## config.mk

```make
export PLATFORM = ihp-sg13g2
export DESIGN_NAME = fetch_sequencer_flat
export DESIGN_NICKNAME = d
export VERILOG_FILES = /design/src/rtl/fetch_sequencer_pkg.sv /design/src/rtl/fetch_sequencer_if.sv /design/src/rtl/fetch_sequencer_redirect_prio_sel.sv /design/src/rtl/fetch_sequencer.sv /design/src/flat_wrapper.sv
export SDC_FILE = /design/constraint.sdc
export NUM_CORES = 1
export LEC_CHECK = 0
export BUFFER_PORTS_ARGS = -buffer_cell sg13g2_buf_1
export CAP_MARGIN = 25
export CORE_MARGIN = 35
export CORE_UTILIZATION = 49
export CTS_CLUSTER_DIAMETER = 40
export DETAILED_ROUTE_END_ITERATION = 10
export GPL_ROUTABILITY_DRIVEN = 0
export PLACE_DENSITY = 0.95
export REMOVE_ABC_BUFFERS = 1
export SKIP_LAST_GASP = 1
export SYNTH_ARGS = -nofsm -noshare
export SYNTH_HDL_FRONTEND = slang
export SYNTH_SLANG_ARGS = --single-unit
```

## constraint.sdc

```tcl
create_clock -name clk -period 4.3 [get_ports clk]
set_clock_uncertainty 0.15 [all_clocks]
set_input_delay 1.29 -clock clk [delete_from_list [all_inputs] [get_ports clk]]
set_output_delay 1.29 -clock clk [all_outputs]
set_load 0.02 [all_outputs]
```

## src/rtl/fetch_sequencer_pkg.sv

```systemverilog
// Shared types and constants for the IF-stage fetch sequencer.
package fetch_pkg;

  typedef enum logic [1:0] {
    S_BOOT,
    S_REQ,
    S_WAIT,
    S_HOLD
  } fetch_state_e;

  typedef enum logic [1:0] {
    SRC_NONE,
    SRC_TRAP,
    SRC_EX,
    SRC_ID
  } redir_src_e;

  localparam logic [31:0] RESET_ADDR_DEFAULT = 32'h0000_0000;
  localparam logic [31:0] INSTR_NOP          = 32'h0000_0013;

endpackage

```

## src/rtl/fetch_sequencer_if.sv

```systemverilog
// Instruction-memory request/response bus between the fetch sequencer
// (master) and the instruction memory (slave).
interface fetch_sequencer_if #(
  parameter int WIDTH = 32
);
  logic             imem_req_valid;
  logic             imem_req_ready;
  logic [WIDTH-1:0] imem_req_addr;
  logic             imem_rsp_valid;
  logic [WIDTH-1:0] imem_rsp_data;

  modport master (
    output imem_req_valid,
    output imem_req_addr,
    input  imem_req_ready,
    input  imem_rsp_valid,
    input  imem_rsp_data
  );

  modport slave (
    input  imem_req_valid,
    input  imem_req_addr,
    output imem_req_ready,
    output imem_rsp_valid,
    output imem_rsp_data
  );
endinterface

```

## src/rtl/fetch_sequencer_redirect_prio_sel.sv

```systemverilog
// Fixed-priority redirect selector: trap > EX branch > ID jump.
// The winning target is word-aligned by clearing bits [1:0].
module redirect_prio_sel
  import fetch_pkg::*;
#(
  parameter int WIDTH = 32
) (
  input  logic             trap_valid,
  input  logic [WIDTH-1:0] trap_target,
  input  logic             ex_redir_valid,
  input  logic [WIDTH-1:0] ex_redir_target,
  input  logic             id_jump_valid,
  input  logic [WIDTH-1:0] id_jump_target,
  output logic             redir,
  output logic [WIDTH-1:0] target
);

  localparam logic [WIDTH-1:0] ALIGN_MASK = ~WIDTH'(3);

  redir_src_e       src;
  logic [WIDTH-1:0] raw_target;

  // Pick the highest-priority active source.
  always_comb begin
    if (trap_valid)          src = SRC_TRAP;
    else if (ex_redir_valid) src = SRC_EX;
    else if (id_jump_valid)  src = SRC_ID;
    else                     src = SRC_NONE;
  end

  // Route the winner's target; losers in the same cycle are dropped.
  always_comb begin
    case (src)
      SRC_TRAP: raw_target = trap_target;
      SRC_EX:   raw_target = ex_redir_target;
      SRC_ID:   raw_target = id_jump_target;
      default:  raw_target = '0;
    endcase
  end

  assign redir  = (src != SRC_NONE);
  assign target = raw_target & ALIGN_MASK;

endmodule

```

## src/rtl/fetch_sequencer.sv

```systemverilog
// IF-stage fetch sequencer: drives PC stall/redirect, issues one
// outstanding imem request at a time, drops stale responses after a
// redirect and holds the fetched instruction until decode accepts it.
// Optional build macro FETCH_SEQ_PERF_EN adds saturating perf counters.
module fetch_sequencer
  import fetch_pkg::*;
#(
  parameter int               WIDTH      = 32,
  parameter logic [WIDTH-1:0] RESET_ADDR = WIDTH'(RESET_ADDR_DEFAULT)
) (
  input  logic             clk,
  input  logic             reset,
  input  logic [WIDTH-1:0] pc,
  output logic             pc_stall,
  output logic             pc_take_branch,
  output logic [WIDTH-1:0] pc_branch_target,
  input  logic             trap_valid,
  input  logic [WIDTH-1:0] trap_target,
  input  logic             ex_redir_valid,
  input  logic [WIDTH-1:0] ex_redir_target,
  input  logic             id_jump_valid,
  input  logic [WIDTH-1:0] id_jump_target,
  input  logic             pipe_stall,
  fetch_sequencer_if.master imem,
  output logic             if_valid,
  output logic [WIDTH-1:0] if_instr,
  output logic [WIDTH-1:0] if_pc,
  output logic             if_flush
`ifdef FETCH_SEQ_PERF_EN
  ,
  output logic [31:0]      perf_redirects,
  output logic [31:0]      perf_stall_cycles,
  output logic [31:0]      perf_dropped_rsp
`endif
);

  fetch_state_e state;
  logic         drop_q;
  logic         redir;
  logic         redir_take;
  logic         advance;

  redirect_prio_sel #(.WIDTH(WIDTH)) u_prio_sel (
    .trap_valid      (trap_valid),
    .trap_target     (trap_target),
    .ex_redir_valid  (ex_redir_valid),
    .ex_redir_target (ex_redir_target),
    .id_jump_valid   (id_jump_valid),
    .id_jump_target  (id_jump_target),
    .redir           (redir),
    .target          (pc_branch_target)
  );

  // Redirects are ignored only during the boot idle cycle; pipe_stall
  // never blocks them.
  assign redir_take = redir && (state != S_BOOT);
  assign advance    = (state == S_HOLD) && !pipe_stall && !redir;

  assign pc_take_branch      = redir_take;
  assign if_flush            = redir_take;
  assign pc_stall            = !(redir_take || advance);
  assign if_valid            = (state == S_HOLD);
  assign imem.imem_req_valid = (state == S_REQ) && !redir;
  assign imem.imem_req_addr  = pc;

  // Fetch FSM with stale-response drop flag and instruction holding register.
  always_ff @(posedge clk) begin
    if (reset) begin
      state    <= S_BOOT;
      drop_q   <= 1'b0;
      if_instr <= '0;
      if_pc    <= RESET_ADDR;
    end else begin
      case (state)
        S_BOOT: state <= S_REQ;
        S_REQ: begin
          if (!redir && imem.imem_req_ready) state <= S_WAIT;
        end
        S_WAIT: begin
          if (imem.imem_rsp_valid) begin
            if (!drop_q && !redir) begin
              if_instr <= imem.imem_rsp_data;
              if_pc    <= pc;
              state    <= S_HOLD;
            end else begin
              drop_q <= 1'b0;
              state  <= S_REQ;
            end
          end else if (redir) begin
            drop_q <= 1'b1;
          end
        end
        S_HOLD: begin
          if (redir || !pipe_stall) state <= S_REQ;
        end
        default: state <= S_BOOT;
      endcase
    end
  end

`ifdef FETCH_SEQ_PERF_EN
  function automatic logic [31:0] sat_inc(input logic [31:0] v);
    return (&v) ? v : v + 32'd1;
  endfunction

  // Event counters, each pinned at all-ones once full.
  always_ff @(posedge clk) begin
    if (reset) begin
      perf_redirects    <= '0;
      perf_stall_cycles <= '0;
      perf_dropped_rsp  <= '0;
    end else begin
      if (redir_take)
        perf_redirects <= sat_inc(perf_redirects);
      if ((state == S_HOLD) && pipe_stall)
        perf_stall_cycles <= sat_inc(perf_stall_cycles);
      if ((state == S_WAIT) && imem.imem_rsp_valid && (drop_q || redir))
        perf_dropped_rsp <= sat_inc(perf_dropped_rsp);
    end
  end
`endif

  // A response may only arrive while a fetch is outstanding.
  a_rsp_only_in_wait: assert property (@(posedge clk) disable iff (reset)
    imem.imem_rsp_valid |-> (state == S_WAIT));

  // A pending request stays up until accepted unless a redirect pulls it.
  a_req_not_retracted: assert property (@(posedge clk) disable iff (reset)
    (imem.imem_req_valid && !imem.imem_req_ready) |=> (imem.imem_req_valid || redir));

endmodule

```

## src/flat_wrapper.sv

```systemverilog
// flat-port wrapper written by rule: the top's interface ports become plain ports
module fetch_sequencer_flat import fetch_pkg::*;
#(
  parameter int               WIDTH      = 32,
  parameter logic [WIDTH-1:0] RESET_ADDR = WIDTH'(RESET_ADDR_DEFAULT)
)
  (clk, reset, pc, pc_stall, pc_take_branch, pc_branch_target, trap_valid, trap_target, ex_redir_valid, ex_redir_target, id_jump_valid, id_jump_target, pipe_stall, if_valid, if_instr, if_pc, if_flush, imem_imem_req_valid, imem_imem_req_addr, imem_imem_req_ready, imem_imem_rsp_valid, imem_imem_rsp_data);
  fetch_sequencer_if #(.WIDTH(WIDTH)) imem_i ();
  input  logic clk;
  input  logic reset;
  input  logic [WIDTH-1:0] pc;
  output logic pc_stall;
  output logic pc_take_branch;
  output logic [WIDTH-1:0] pc_branch_target;
  input  logic trap_valid;
  input  logic [WIDTH-1:0] trap_target;
  input  logic ex_redir_valid;
  input  logic [WIDTH-1:0] ex_redir_target;
  input  logic id_jump_valid;
  input  logic [WIDTH-1:0] id_jump_target;
  input  logic pipe_stall;
  output logic if_valid;
  output logic [WIDTH-1:0] if_instr;
  output logic [WIDTH-1:0] if_pc;
  output logic if_flush;
  output wire logic [$bits(imem_i.imem_req_valid)-1:0] imem_imem_req_valid;
  output wire logic [$bits(imem_i.imem_req_addr)-1:0] imem_imem_req_addr;
  input wire logic [$bits(imem_i.imem_req_ready)-1:0] imem_imem_req_ready;
  input wire logic [$bits(imem_i.imem_rsp_valid)-1:0] imem_imem_rsp_valid;
  input wire logic [$bits(imem_i.imem_rsp_data)-1:0] imem_imem_rsp_data;
  assign imem_imem_req_valid = imem_i.imem_req_valid;
  assign imem_imem_req_addr = imem_i.imem_req_addr;
  assign imem_i.imem_req_ready = imem_imem_req_ready;
  assign imem_i.imem_rsp_valid = imem_imem_rsp_valid;
  assign imem_i.imem_rsp_data = imem_imem_rsp_data;
  fetch_sequencer #(.WIDTH(WIDTH), .RESET_ADDR(RESET_ADDR)) u_core (.clk(clk), .reset(reset), .pc(pc), .pc_stall(pc_stall), .pc_take_branch(pc_take_branch), .pc_branch_target(pc_branch_target), .trap_valid(trap_valid), .trap_target(trap_target), .ex_redir_valid(ex_redir_valid), .ex_redir_target(ex_redir_target), .id_jump_valid(id_jump_valid), .id_jump_target(id_jump_target), .pipe_stall(pipe_stall), .imem(imem_i), .if_valid(if_valid), .if_instr(if_instr), .if_pc(if_pc), .if_flush(if_flush));
endmodule
```

# --- Word-level counts from Yosys, hierarchy flattened ---
# Cells that the tools add are included.
op_classes:
  eq_ne: 10
  muxes: 12
  reduce_logical: 19
ops:
  columns: ["operator", "n"]
  rows:
  - ["$pmux 32 s3", 1]
  - ["$mux 2", 7]
  - ["$reduce_and 3->1", 3]
  - ["$eq 2x2->1 const B", 4]
  - ["$pmux 2 s4", 1]
  - ["$logic_and 1x1->1", 6]
  - ["$ne 2x2->1 const B", 3]
  - ["$reduce_bool 2->1", 3]
  - ["$eq 2x1->1 const B", 2]
  - ["$logic_not 1->1", 4]
  - ["$mux 1", 3]
  - ["$logic_not 2->1", 1]
  - ["$logic_or 1x1->1", 2]
  - ["$ne 2x1->1 const B", 1]
totals:
  register_bits: 67
  inputBits: 168
  word_cells: 45

# --- Longest topological paths before layout ---
# Gate-level depths: netlist (run 1).
depth:
  word_depth: 9
  mapped_depth: 6
  ltp_nobuf: 3

# --- Hierarchy ---
# Synthesis (run 1) repeated with hierarchy kept, for this count alone.
unflattened:
  hier_cells: 478
  hier_area_um2: 7938.6
by_module_without_submodules:
  columns: ["module", "n_inst", "cells_each", "area_per_inst_um2"]
  rows:
  - ["fetch_sequencer", 1, 337, 6430.2]
  - ["redirect_prio_sel", 1, 141, 1508.4]

# --- Worst setup path after synthesis (run 1) ---
# No wires, ideal clock.
synth_path:
  path_type: "input port to output port"
  start: "in trap_valid"
  end: "out pc_take_branch"
  arrival_ps: 1828
  setup_slack_ps: 1032
  cell_stages: 4
  n_path_buf: 2
  path_cell_list: "buf_4 nor3_2 a21oi_1 buf_1"
synth_via:
  elab_chain_len: 3
synth_rtl:
  columns: ["element", "line_no", "rtl"]
  rows:
  - ["start, declared", "flat_wrapper.sv:15", "input logic trap_valid;"]
  - ["$mux 2", "fetch_sequencer_redirect_prio_sel.sv:25", "if (trap_valid) src = SRC_TRAP;"]
  - ["$reduce_bool 2->1", "fetch_sequencer_redirect_prio_sel.sv:41", "assign redir = (src != SRC_NONE);"]
  - ["$logic_and 1x1->1", "fetch_sequencer.sv:56", "assign redir_take = redir && (state != S_BOOT);"]
  - ["end, declared", "flat_wrapper.sv:13", "output logic pc_take_branch;"]
# Every way passes these cells.

# --- Final worst setup path (run 1) ---
layout_path:
  start: "in ex_redir_valid"
  end: "out pc_branch_target[11]"
layout_via:
  elab_chain_len: 4
layout_rtl:
  columns: ["element", "line_no", "rtl"]
  rows:
  - ["start, declared", "flat_wrapper.sv:17", "input logic ex_redir_valid;"]
  - ["$mux 2 *", "fetch_sequencer_redirect_prio_sel.sv:26", "else if (ex_redir_valid) src = SRC_EX;"]
  - ["$mux 2 *", "fetch_sequencer_redirect_prio_sel.sv:25", null]
  - ["$eq 2x2->1 / $eq 2x1->1 (equally long branches)", "fetch_sequencer_redirect_prio_sel.sv:33", "case (src)"]
  - ["$pmux 32 s3 *", "fetch_sequencer_redirect_prio_sel.sv:33", null]
  - ["end, declared", "flat_wrapper.sv:14", "output logic [WIDTH-1:0] pc_branch_target;"]
# Mark *: on every way between the ends. The rest lies on a longest branch, timed or not.

==> metrics.md, run 1 <==
| Metric | Value |
|---|---|
| DRC viols | `0` |
| Final setup fails | `0` |
| Setup crit start kind | `input port` |
| Min-Delay Path Class | `register to register` |
| Largest net degree at the start of global routing | `17` |
| Number of synthesized register bits | `67` |
| Vias in the first global route | `4,323` |
| Cell Rows | `32` |
| Synth warn | `1` |
| Reg2reg path depth | `6` |
| TritonCTS clock tree | `done` |
| Seq/Total Area, Yosys | `42.13%` |
| Hold path cells | `2` |
| Slew Limit Fails | `0` |
| RSZ-0062 raised after global routing | `no` |
| Grt Metal3 use | `17.46%` |
| Fmax | `between 200 and 300 MHz` |
| Final setup TNS | `0 ps` |
| Die area | `roughly 38,000 µm²` |
| Critical path peak fanout | `7` |
| Outcome | `complete, but fails checks` |
| Final net count | `between 1,000 and 1,500` |
| Chip width | `around 200 µm` |
| Detail Placement HPWL | `approximately 23,000 µm` |
| Global Route Usage Sum | `under 10%` |
| Initial antenna violation count | `0` |
| Io pins | `301` |
| Synth Cell Area | `7793 µm²` |
| Routing usage on Metal2 | `about a fifth` |
| Global routing's busiest layer | `Metal2` |
| Share of layout cells above drive strength 1 | `under 10%` |
| Final min period | `roughly 3600 ps` |
| Post-synth cell types | `24` |
| Clock root buffer | `buf_4` |
| Router iterations before antenna repair | `4` |
| Layout area overhead | `33.92%` |
| # Taps | `0` |
| Starting Density | `between 50 and 60%` |
| Slew headroom | `approximately nine tenths` |
| Max-fanout violation count | `1` |
| Postcts setup bufs | `0` |
| Actual slew at the worst max-slew pin | `roughly 260 ps` |
| Chip height | `196.1 µm` |
| Clk buf depth | `2` |
| Vias | `~4,300` |
| ANT nets after route | `0` |
| Crit path kind | `input port to output pin` |
| Vias per inst | `just over 5` |
| First-pass GRT wire length | `about 37,000 µm` |
| Synth Instances | `480` |
| Htree depth | `4` |
| Input/output buffers | `a little under 300` |
| 1st-iter DRT viols | `between 200 and 300` |
| # fillers | `715` |
| Core Area | `15,210 µm²` |
| CP Capture Type | `output pin` |
| Cts hold-fix bufs | `0` |
| Total grt overflow | `0` |
| Static Leak | `0.3632 µW` |
| Diode count | `0` |
| Mean routed wirelength per cell | `31.82 µm` |
| TritonCTS Sinks | `67` |
| Max_cap viols | `0` |
| Metal4 Usage GRT | `0%` |
| P per Cell Area | `around 140 nW/µm²` |
| Post-CTS Resized | `0` |
| Mapped Avg Cell Area | `roughly 16 µm²` |
| Min Hold Slack | `between 150 and 200 ps` |
| Hold Vio Cnt, Final | `0` |
| Required time of the critical path | `between 2000 and 3000 ps` |
| TritonCTS buffer count | `17` |
| Worst Path Arrival | `~2200 ps` |
| Worst-path clk slew | `approximately 30 ps` |
| Failing checks | `max-fanout violations` |
| Worst-skew pair later-pin latency | `between 300 and 400 ps` |
| Crit share post-route | `approximately 85%` |
| Routed WL | `27,050 µm` |
| VDD IR max | `between 0.0015 and 0.002 V` |
## per-layer routing
metal,vias to the layer above,wire length (µm)
Metal4,2,468
Metal3,91,14800
Metal1,2279,-
Metal2,1921,11720
Metal5,-,60
## where the power goes
group	switching, µW	total [µW]	internal [µW]
Clock	178	467	289
Sequential	1.60	848	847
Combinational	111	184	73.5
Total	291	1500	1210
## cells in the final DEF (no fill, tap or decap)
master and count:
buf_1 344, nor2b_1 159, dfrbpq_1 67, tiehi 67, mux2_1 64, a22oi_1 32, nand2_1 31, o21ai_1 31
inv_1 18, buf_8 16, buf_2 4, a221oi_1 3, a21oi_1 2, and2_1 2, tielo 2, nor2_1 1
nor3_2 1, nor2b_2 1, nor4_2 1, and3_2 1, and3_1 1, nand2b_1 1, buf_4 1
## synth_stat cells
master	number	area, µm²
nor2_1	1	7.258
nor4_2	1	21.77
tielo	1	7.258
tiehi	1	7.258
buf_2	2	18.14
buf_1	64	464.5
and2_1	2	18.14
a21oi_1	2	18.14
a22oi_1	32	347.2
mux2_1	64	1161
o21ai_1	31	281.2
and3_2	1	12.70
nand2_1	31	225.0
inv_1	5	27.22
a221oi_1	3	43.55
buf_8	1	23.59
dfrbpq_1	67	3282
nor2b_1	159	1442
nand2b_1	1	9.072
and3_1	1	12.70
nor2b_2	1	12.70
buf_16	7	317.5
buf_4	1	14.52
nor3_2	1	16.33
## worst max-delay path, cell delays in order
cell and delay, ps:
buf_1 120, buf_1 150, buf_1 150, nor2b_1 120
a22oi_1 80, o21ai_1 120, buf_1 170
## final timing paths
| check | start | to | slack [ps] |
|---|---|---|---|
| setup / recovery | ex_redir_valid | pc_branch_target[11] | 650 |
| setup reg to reg | u_core.state[1] | u_core.if_instr[26] | 2560 |
| hold reg to reg | u_core.drop_q | u_core.drop_q | 170 |
| hold / removal | u_core.drop_q | u_core.drop_q | 170 |
## per-stage QoR
| stage | util (%) | total power [µW] | cells | instance area, µm² | setup slack (ps) |
|---|---|---|---|---|---|
| final | 68.61 | 1500 | 850 | 10440 | 652.8 |
| after global routing | 68.61 | 1551 | 850 | 10440 | 589.6 |
| after CTS | 68.61 | 1505 | 850 | 10440 | 643.2 |
| after detailed placement | 65.57 | 1036 | 820 | 9974 | 647.9 |
| after global placement | 65.57 | 1032 | 820 | 9974 | 667.6 |
| after floorplan | - | 928.1 | 472 | 7441 | 1146 |
## flip-flops by register name, summed over array words and instances, names as in the netlist
name and cells:
u_core.if_pc 32, u_core.drop_q 1, u_core.if_instr 32, u_core.state 2
## layout make-up
class	instances	area [µm²]	area share [%]
inverters	5	27.22	0.2608
flip-flops and latches	67	3282	31.45
clock buffers	17	391.9	3.755
repair buffers	348	2533	24.27
clock inverters	13	70.76	0.6780
multi-input cells	331	3631	34.79
tie cells	69	500.8	4.798
## cell families (layout without fill, tap and decap cells)
logic type             count (synthesis)  count (layout)  synth area share, %
AND/OR/NAND/NOR                      199             199                22.82
buffers and inverters                 80             383                11.11
AO/OA/AOI/OAI                         68              68                8.857
flip-flops                            67              67                42.13
multiplexers                          64              64                14.90
other                                  2              69               0.1863
(Power assumes the default switching activity.)
==> run 2: changes to the inputs <==
--- a/config.mk
+++ b/config.mk
@@ -8,11 +8,11 @@
 export BUFFER_PORTS_ARGS = -buffer_cell sg13g2_buf_1
 export CAP_MARGIN = 25
 export CORE_MARGIN = 35
-export CORE_UTILIZATION = 49
+export CORE_UTILIZATION = 46
 export CTS_CLUSTER_DIAMETER = 40
 export DETAILED_ROUTE_END_ITERATION = 10
 export GPL_ROUTABILITY_DRIVEN = 0
-export PLACE_DENSITY = 0.95
+export PLACE_DENSITY = 0.9
 export REMOVE_ABC_BUFFERS = 1
 export SKIP_LAST_GASP = 1
 export SYNTH_ARGS = -nofsm -noshare
==> constraint.sdc (replaced) <==
create_clock -name clk -period 3.8 [get_ports clk]
set_clock_uncertainty 0.15 [all_clocks]
set_input_delay 1.14 -clock clk [delete_from_list [all_inputs] [get_ports clk]]
set_output_delay 1.14 -clock clk [all_outputs]
set_load 0.02 [all_outputs]
==> run 2 against run 1 <==
- the flow still finishes with violations (max-fanout violations)
- register-to-register slack worse by 290 ps
- global-route usage fell by 0.72 points
- sequential cell count stayed put
- first-iteration DRC count shrank 32%
- non-clock buffer count grew 3
- wire length down 5.3%
- hold slack hardly changed
- sequential share of layout area fell by 0.055 points
- clock power is 14% higher
- sequential power rose by 13%
==> metrics.md, run 2 (synthesized netlist as in run 1, its figures left out) <==
| Metric | Value |
|---|---|
| Vias | `4,110` |
| Worst Path Arrival | `roughly 2000 ps` |
| Starting Density | `48.03%` |
| Final setup TNS | `0 ps` |
| ANT nets after route | `0` |
| Share of layout cells above drive strength 1 | `under 10%` |
| RSZ-0062 raised after global routing | `no` |
| Htree depth | `4` |
| TritonCTS clock tree | `done` |
| Actual slew at the worst max-slew pin | `~230 ps` |
| TritonCTS buffer count | `17` |
| Worst-skew pair later-pin latency | `around 330 ps` |
| Core Area | `about 16,000 µm²` |
| Required time of the critical path | `~2500 ps` |
| Static Leak | `between 0.4 and 0.5 µW` |
| VDD IR max | `0.002451 V` |
| Initial antenna violation count | `0` |
| Input/output buffers | `around 290` |
| Global Route Usage Sum | `about 8.3%` |
| Slew headroom | `between 90 and 100%` |
| Crit share post-route | `between 80 and 90%` |
| Vias per inst | `about 4.8` |
| # Taps | `0` |
| Clock root buffer | `buf_4` |
| Router iterations before antenna repair | `4` |
| Routed WL | `between 20,000 and 30,000 µm` |
| Largest registers | `u_core.if_instr (32), u_core.if_pc (32), u_core.state (2)` |
| # fillers | `~850` |
| Postcts setup bufs | `0` |
| Cell Rows | `33` |
| Failing checks | `max-fanout violations` |
| Die area | `about 40,000 µm²` |
| Fin util | `approximately 64%` |
| Critical path peak fanout | `7` |
| Post-CTS Resized | `0` |
| Mean routed wirelength per cell | `30.02 µm` |
| Total grt overflow | `0` |
| Layout area overhead | `34.16%` |
| Io pins | `roughly 300` |
| Largest net degree at the start of global routing | `17` |
| Clk buf depth | `2` |
| Setup crit start kind | `input port` |
| Global routing's busiest layer | `Metal3` |
| P per Cell Area | `about 160 nW/µm²` |
| DRC viols | `0` |
| Chip width | `approximately 200 µm` |
| Diode count | `0` |
| Final setup fails | `0` |
| Outcome | `complete, but fails checks` |
| Detail Placement HPWL | `22,940 µm` |
| Vias in the first global route | `~4,300` |
| Final net count | `about 1,000` |
| TritonCTS Sinks | `between 60 and 70` |
| Max_cap viols | `0` |
| Min-Delay Path Class | `register to register` |
| Routing usage on Metal2 | `between 10% and 20%` |
| CP Capture Type | `output pin` |
| Hold Vio Cnt, Final | `0` |
| Commonest non-fill, non-tap cell in the layout | `buf_1` |
| Crit path kind | `input port to output pin` |
| 1st-iter DRT viols | `approximately 180` |
| Cts hold-fix bufs | `0` |
| Grt Metal3 use | `approximately 17%` |
| First-pass GRT wire length | `approximately 35,000 µm` |
| Metal4 Usage GRT | `0.02206%` |
| Final min period | `approximately 3300 ps` |
| Slew Limit Fails | `0` |
| Total Power | `1696 µW` |
| Fmax | `between 300 and 400 MHz` |
| Max-fanout violation count | `1` |
| Chip height | `around 200 µm` |
| Most frequent cells in the layout | `buf_1, nor2b_1, dfrbpq_1, tiehi, mux2_1` |
| Worst-path clk slew | `approximately 30 ps` |
## run 2: cell types whose count changed in the layout (fill, tap and decap cells not counted)
cell and delta:
buf_1 +5, buf_2 -2
## run 2: power by group
part | internal, µW | switching [µW]
sequential | 958 | 1.75
clock | 327 | 205
combinational | 83.4 | 121
## run 2: per-layer routing
metal,up-vias,routed length [µm]
Metal1,2278,-
Metal2,1777,10570
Metal3,55,14820
Metal4,0,219
Metal5,-,0
## run 2: path summary, 6_finish.rpt
kind              startpoint                    to  slack (ps)  cells past startpoint
min reg2reg    u_core.drop_q         u_core.drop_q         170                      2
min            u_core.drop_q         u_core.drop_q         170                      2
max reg2reg  u_core.state[1]   u_core.if_instr[19]        2270                      5
max           ex_redir_valid  pc_branch_target[25]         480                      8
## run 2: layout make-up
cell class	count	area (µm²)	area share (%)
Multi-Input combinational cell	331	3631	34.73
Clock inverter	13	70.76	0.6768
Tie cell	69	500.8	4.790
Timing Repair Buffer	351	2551	24.40
Clock buffer	17	391.9	3.749
Inverter	5	27.22	0.2603
Sequential cell	67	3282	31.40
## run 2: stage by stage
stage | cell area, µm² | instances | hold slack, ps | setup slack [ps]
after floorplan | 7441 | 472 | 134.6 | 946.1
after global placement | 9992 | 823 | 159.5 | 498.2
after detailed placement | 9992 | 823 | 156.9 | 487.4
after CTS | 10450 | 853 | 166.9 | 485.4
after global routing | 10450 | 853 | 185.7 | 350.2
final | 10450 | 853 | 168.3 | 477.2
## run 2: worst max-delay path, stage by stage
cell and delay [ps]:
buf_1 100, buf_1 140, buf_1 140, buf_1 160, nor2b_1 60, a22oi_1 90, o21ai_1 70, buf_1 130
==> run 3: changes to the inputs <==
--- a/config.mk
+++ b/config.mk
@@ -8,11 +8,11 @@
 export BUFFER_PORTS_ARGS = -buffer_cell sg13g2_buf_1
 export CAP_MARGIN = 25
 export CORE_MARGIN = 35
-export CORE_UTILIZATION = 46
+export CORE_UTILIZATION = 49
 export CTS_CLUSTER_DIAMETER = 40
 export DETAILED_ROUTE_END_ITERATION = 10
 export GPL_ROUTABILITY_DRIVEN = 0
-export PLACE_DENSITY = 0.9
+export PLACE_DENSITY = 0.95
 export REMOVE_ABC_BUFFERS = 1
 export SKIP_LAST_GASP = 1
 export SYNTH_ARGS = -nofsm -noshare
==> constraint.sdc (replaced) <==
create_clock -name clk -period 4.14 [get_ports clk]
set_clock_uncertainty 0.15 [all_clocks]
set_input_delay 1.242 -clock clk [delete_from_list [all_inputs] [get_ports clk]]
set_output_delay 1.242 -clock clk [all_outputs]
set_load 0.02 [all_outputs]
==> run 3 against run 2 <==
- the flow still finishes with violations (max-fanout violations)
- final cell count decreased by 0.35%
- critical path depth fell by 2
- clock power shrank 8.6%
- die area decreased by 4.0%
- setup slack improved by 100 ps
- utilization increased by 4.1 points
- via count up 1.3%
- combinational power fell by 7%
==> metrics.md, run 3 (synthesized netlist as in run 1, its figures left out) <==
| Metric | Value |
|---|---|
| Final setup TNS | `0 ps` |
| Detail Placement HPWL | `~23,000 µm` |
| Hold Vio Cnt, Final | `0` |
| Router iterations before antenna repair | `4` |
| Crit path from | `id_jump_valid` |
| Comb power frac | `around an eighth` |
| Layout area overhead | `33.85%` |
| Io pins | `301` |
| Crit share post-route | `between 80% and 90%` |
| Vias | `4,164` |
| # fillers | `726` |
| Max_cap viols | `0` |
| VDD IR max | `approximately 0.0023 V` |
| DRC viols | `0` |
| Failing checks | `max-fanout violations` |
| Cell mode on critical path | `buf_1` |
| Largest registers | `u_core.if_instr (32), u_core.if_pc (32), u_core.state (2)` |
| Largest net degree at the start of global routing | `17` |
| Cell Rows | `32` |
| Worst Path Arrival | `around 2200 ps` |
| Total Power | `approximately 1600 µW` |
| WP depth | `6` |
| Pre-CTS setup slack | `about 600 ps` |
| Vias per inst | `4.899` |
| Critical path peak fanout | `8` |
| Min-Delay Path Class | `register to register` |
| NetSw | `299.9 µW` |
| Worst-skew pair later-pin latency | `about 320 ps` |
| Switching share of power | `approximately a fifth` |
| Worst R2R Setup Slack | `around 2500 ps` |
| TritonCTS Sinks | `between 60 and 70` |
| TritonCTS clock tree | `done` |
| Postcts setup bufs | `0` |
| Final net count | `just over 1,000` |
| Setup crit start kind | `input port` |
| Chip height | `196.1 µm` |
| Chip width | `slightly below 200 µm` |
| Mean routed wirelength per cell | `roughly 30 µm` |
| Internal | `roughly 1300 µW` |
| Required time of the critical path | `about 2800 ps` |
| Slew Limit Fails | `0` |
| Outcome | `complete, but fails checks` |
| Core Area | `approximately 15,000 µm²` |
| Routed WL | `roughly 26,000 µm` |
| Reg2reg path depth | `5` |
| Worst-path clk slew | `about 30 ps` |
| Cts hold-fix bufs | `0` |
| RSZ-0062 raised after global routing | `no` |
| Post-CTS Resized | `0` |
| Crit path buf inv count | `4` |
| Final setup fails | `0` |
| PnR worst setup slack | `just under 600 ps` |
| Diode count | `0` |
| Worst-path cell chain | `buf_1, buf_1, buf_1, a22oi_1, o21ai_1, buf_1` |
| Min Hold Slack | `166.1 ps` |
| Capturing point of the worst reg2reg path | `u_core.if_pc[11]` |
| Clock power frac | `between 30% and 40%` |
| Initial antenna violation count | `0` |
| Crit path kind | `input port to output pin` |
| Most frequent cells in the layout | `buf_1, nor2b_1, dfrbpq_1, tiehi, mux2_1` |
| Register share of total power | `between 50% and 60%` |
| Worst setup path end | `pc_branch_target[6]` |
| Vias in the first global route | `~4,400` |
| Max-fanout violation count | `1` |
| Worst r2r src | `u_core.state[1]` |
| Critical Path Slowest Stage Cell | `buf_1` |
| Actual slew at the worst max-slew pin | `roughly 240 ps` |
| Htree depth | `4` |
| Input/output buffers | `292` |
| Share of layout cells above drive strength 1 | `under 10%` |
| Clk buf depth | `2` |
| Die area | `approximately 38,000 µm²` |
| ANT nets after route | `0` |
| P per Cell Area | `around 150 nW/µm²` |
| Clock root buffer | `buf_4` |
| CP Capture Type | `output pin` |
| Slew headroom | `roughly 91%` |
| # Taps | `0` |
| Final min period | `3563 ps` |
| 1st-iter DRT viols | `246` |
| TritonCTS buffer count | `17` |
| Static Leak | `0.3638 µW` |
| Global Route Usage Sum | `about 8.8%` |
| CP delay by family, top | `buffers and inverters` |
| Total grt overflow | `0` |
| Commonest non-fill, non-tap cell in the layout | `buf_1` |
| First-pass GRT wire length | `36,100 µm` |
| CP peak stage delay | `between 200 and 250 ps` |
| Fmax | `~280 MHz` |
| Starting Density | `51.23%` |
[run 3: worst min-delay path by stage]
stage | depth (start not counted) | to | start | slack, ps
floorplan | 2 | u_core.drop_q | u_core.drop_q | 130
global placement | 2 | u_core.drop_q | u_core.drop_q | 160
detailed placement | 2 | u_core.drop_q | u_core.drop_q | 160
CTS | 2 | u_core.drop_q | u_core.drop_q | 170
global route | 2 | u_core.drop_q | u_core.drop_q | 190
finish | 2 | u_core.drop_q | u_core.drop_q | 170
[run 3: cell type report]
class / instances / area, µm² / share of cell area, %
flip-flops and latches: 67 / 3282 / 31.47
inverters: 5 / 27.22 / 0.2609
clock buffers: 17 / 391.9 / 3.757
repair buffers: 348 / 2527 / 24.23
tie cells: 69 / 500.8 / 4.801
clock inverters: 13 / 70.76 / 0.6784
multi-input cells: 331 / 3631 / 34.81
[run 3: routing by layer]
metal	GRT usage [%]	routed length [µm]	vias up
Metal3	17.41	14560	48
Metal4	0.02227	171	0
Metal2	17.52	11290	1844
Metal1	-	-	2272
Metal5	0	0	-
[run 3: worst reg2reg max path, stage by stage, from the launching register on]
cell      delay, ps
dfrbpq_1        210
nor2b_2         170
and3_2          260
buf_1           220
buf_1           260
mux2_1          220
[run 3: power by group through the flow]
stage                     clock (µW)  combinational, µW  sequential [µW]
after floorplan                    0               73.2              891
final                            486                189              881
after CTS                        494                186              881
after detailed placement           0                185              890
after global routing             519                205              881
after global placement             0                181              890
[run 3: through the flow]
stage	instance area (µm²)	cells	utilization, %
after CTS	10430	850	68.57
after floorplan	7441	472	-
after detailed placement	9968	820	65.53
after global routing	10430	850	68.57
final	10430	850	68.57
after global placement	9968	820	65.53
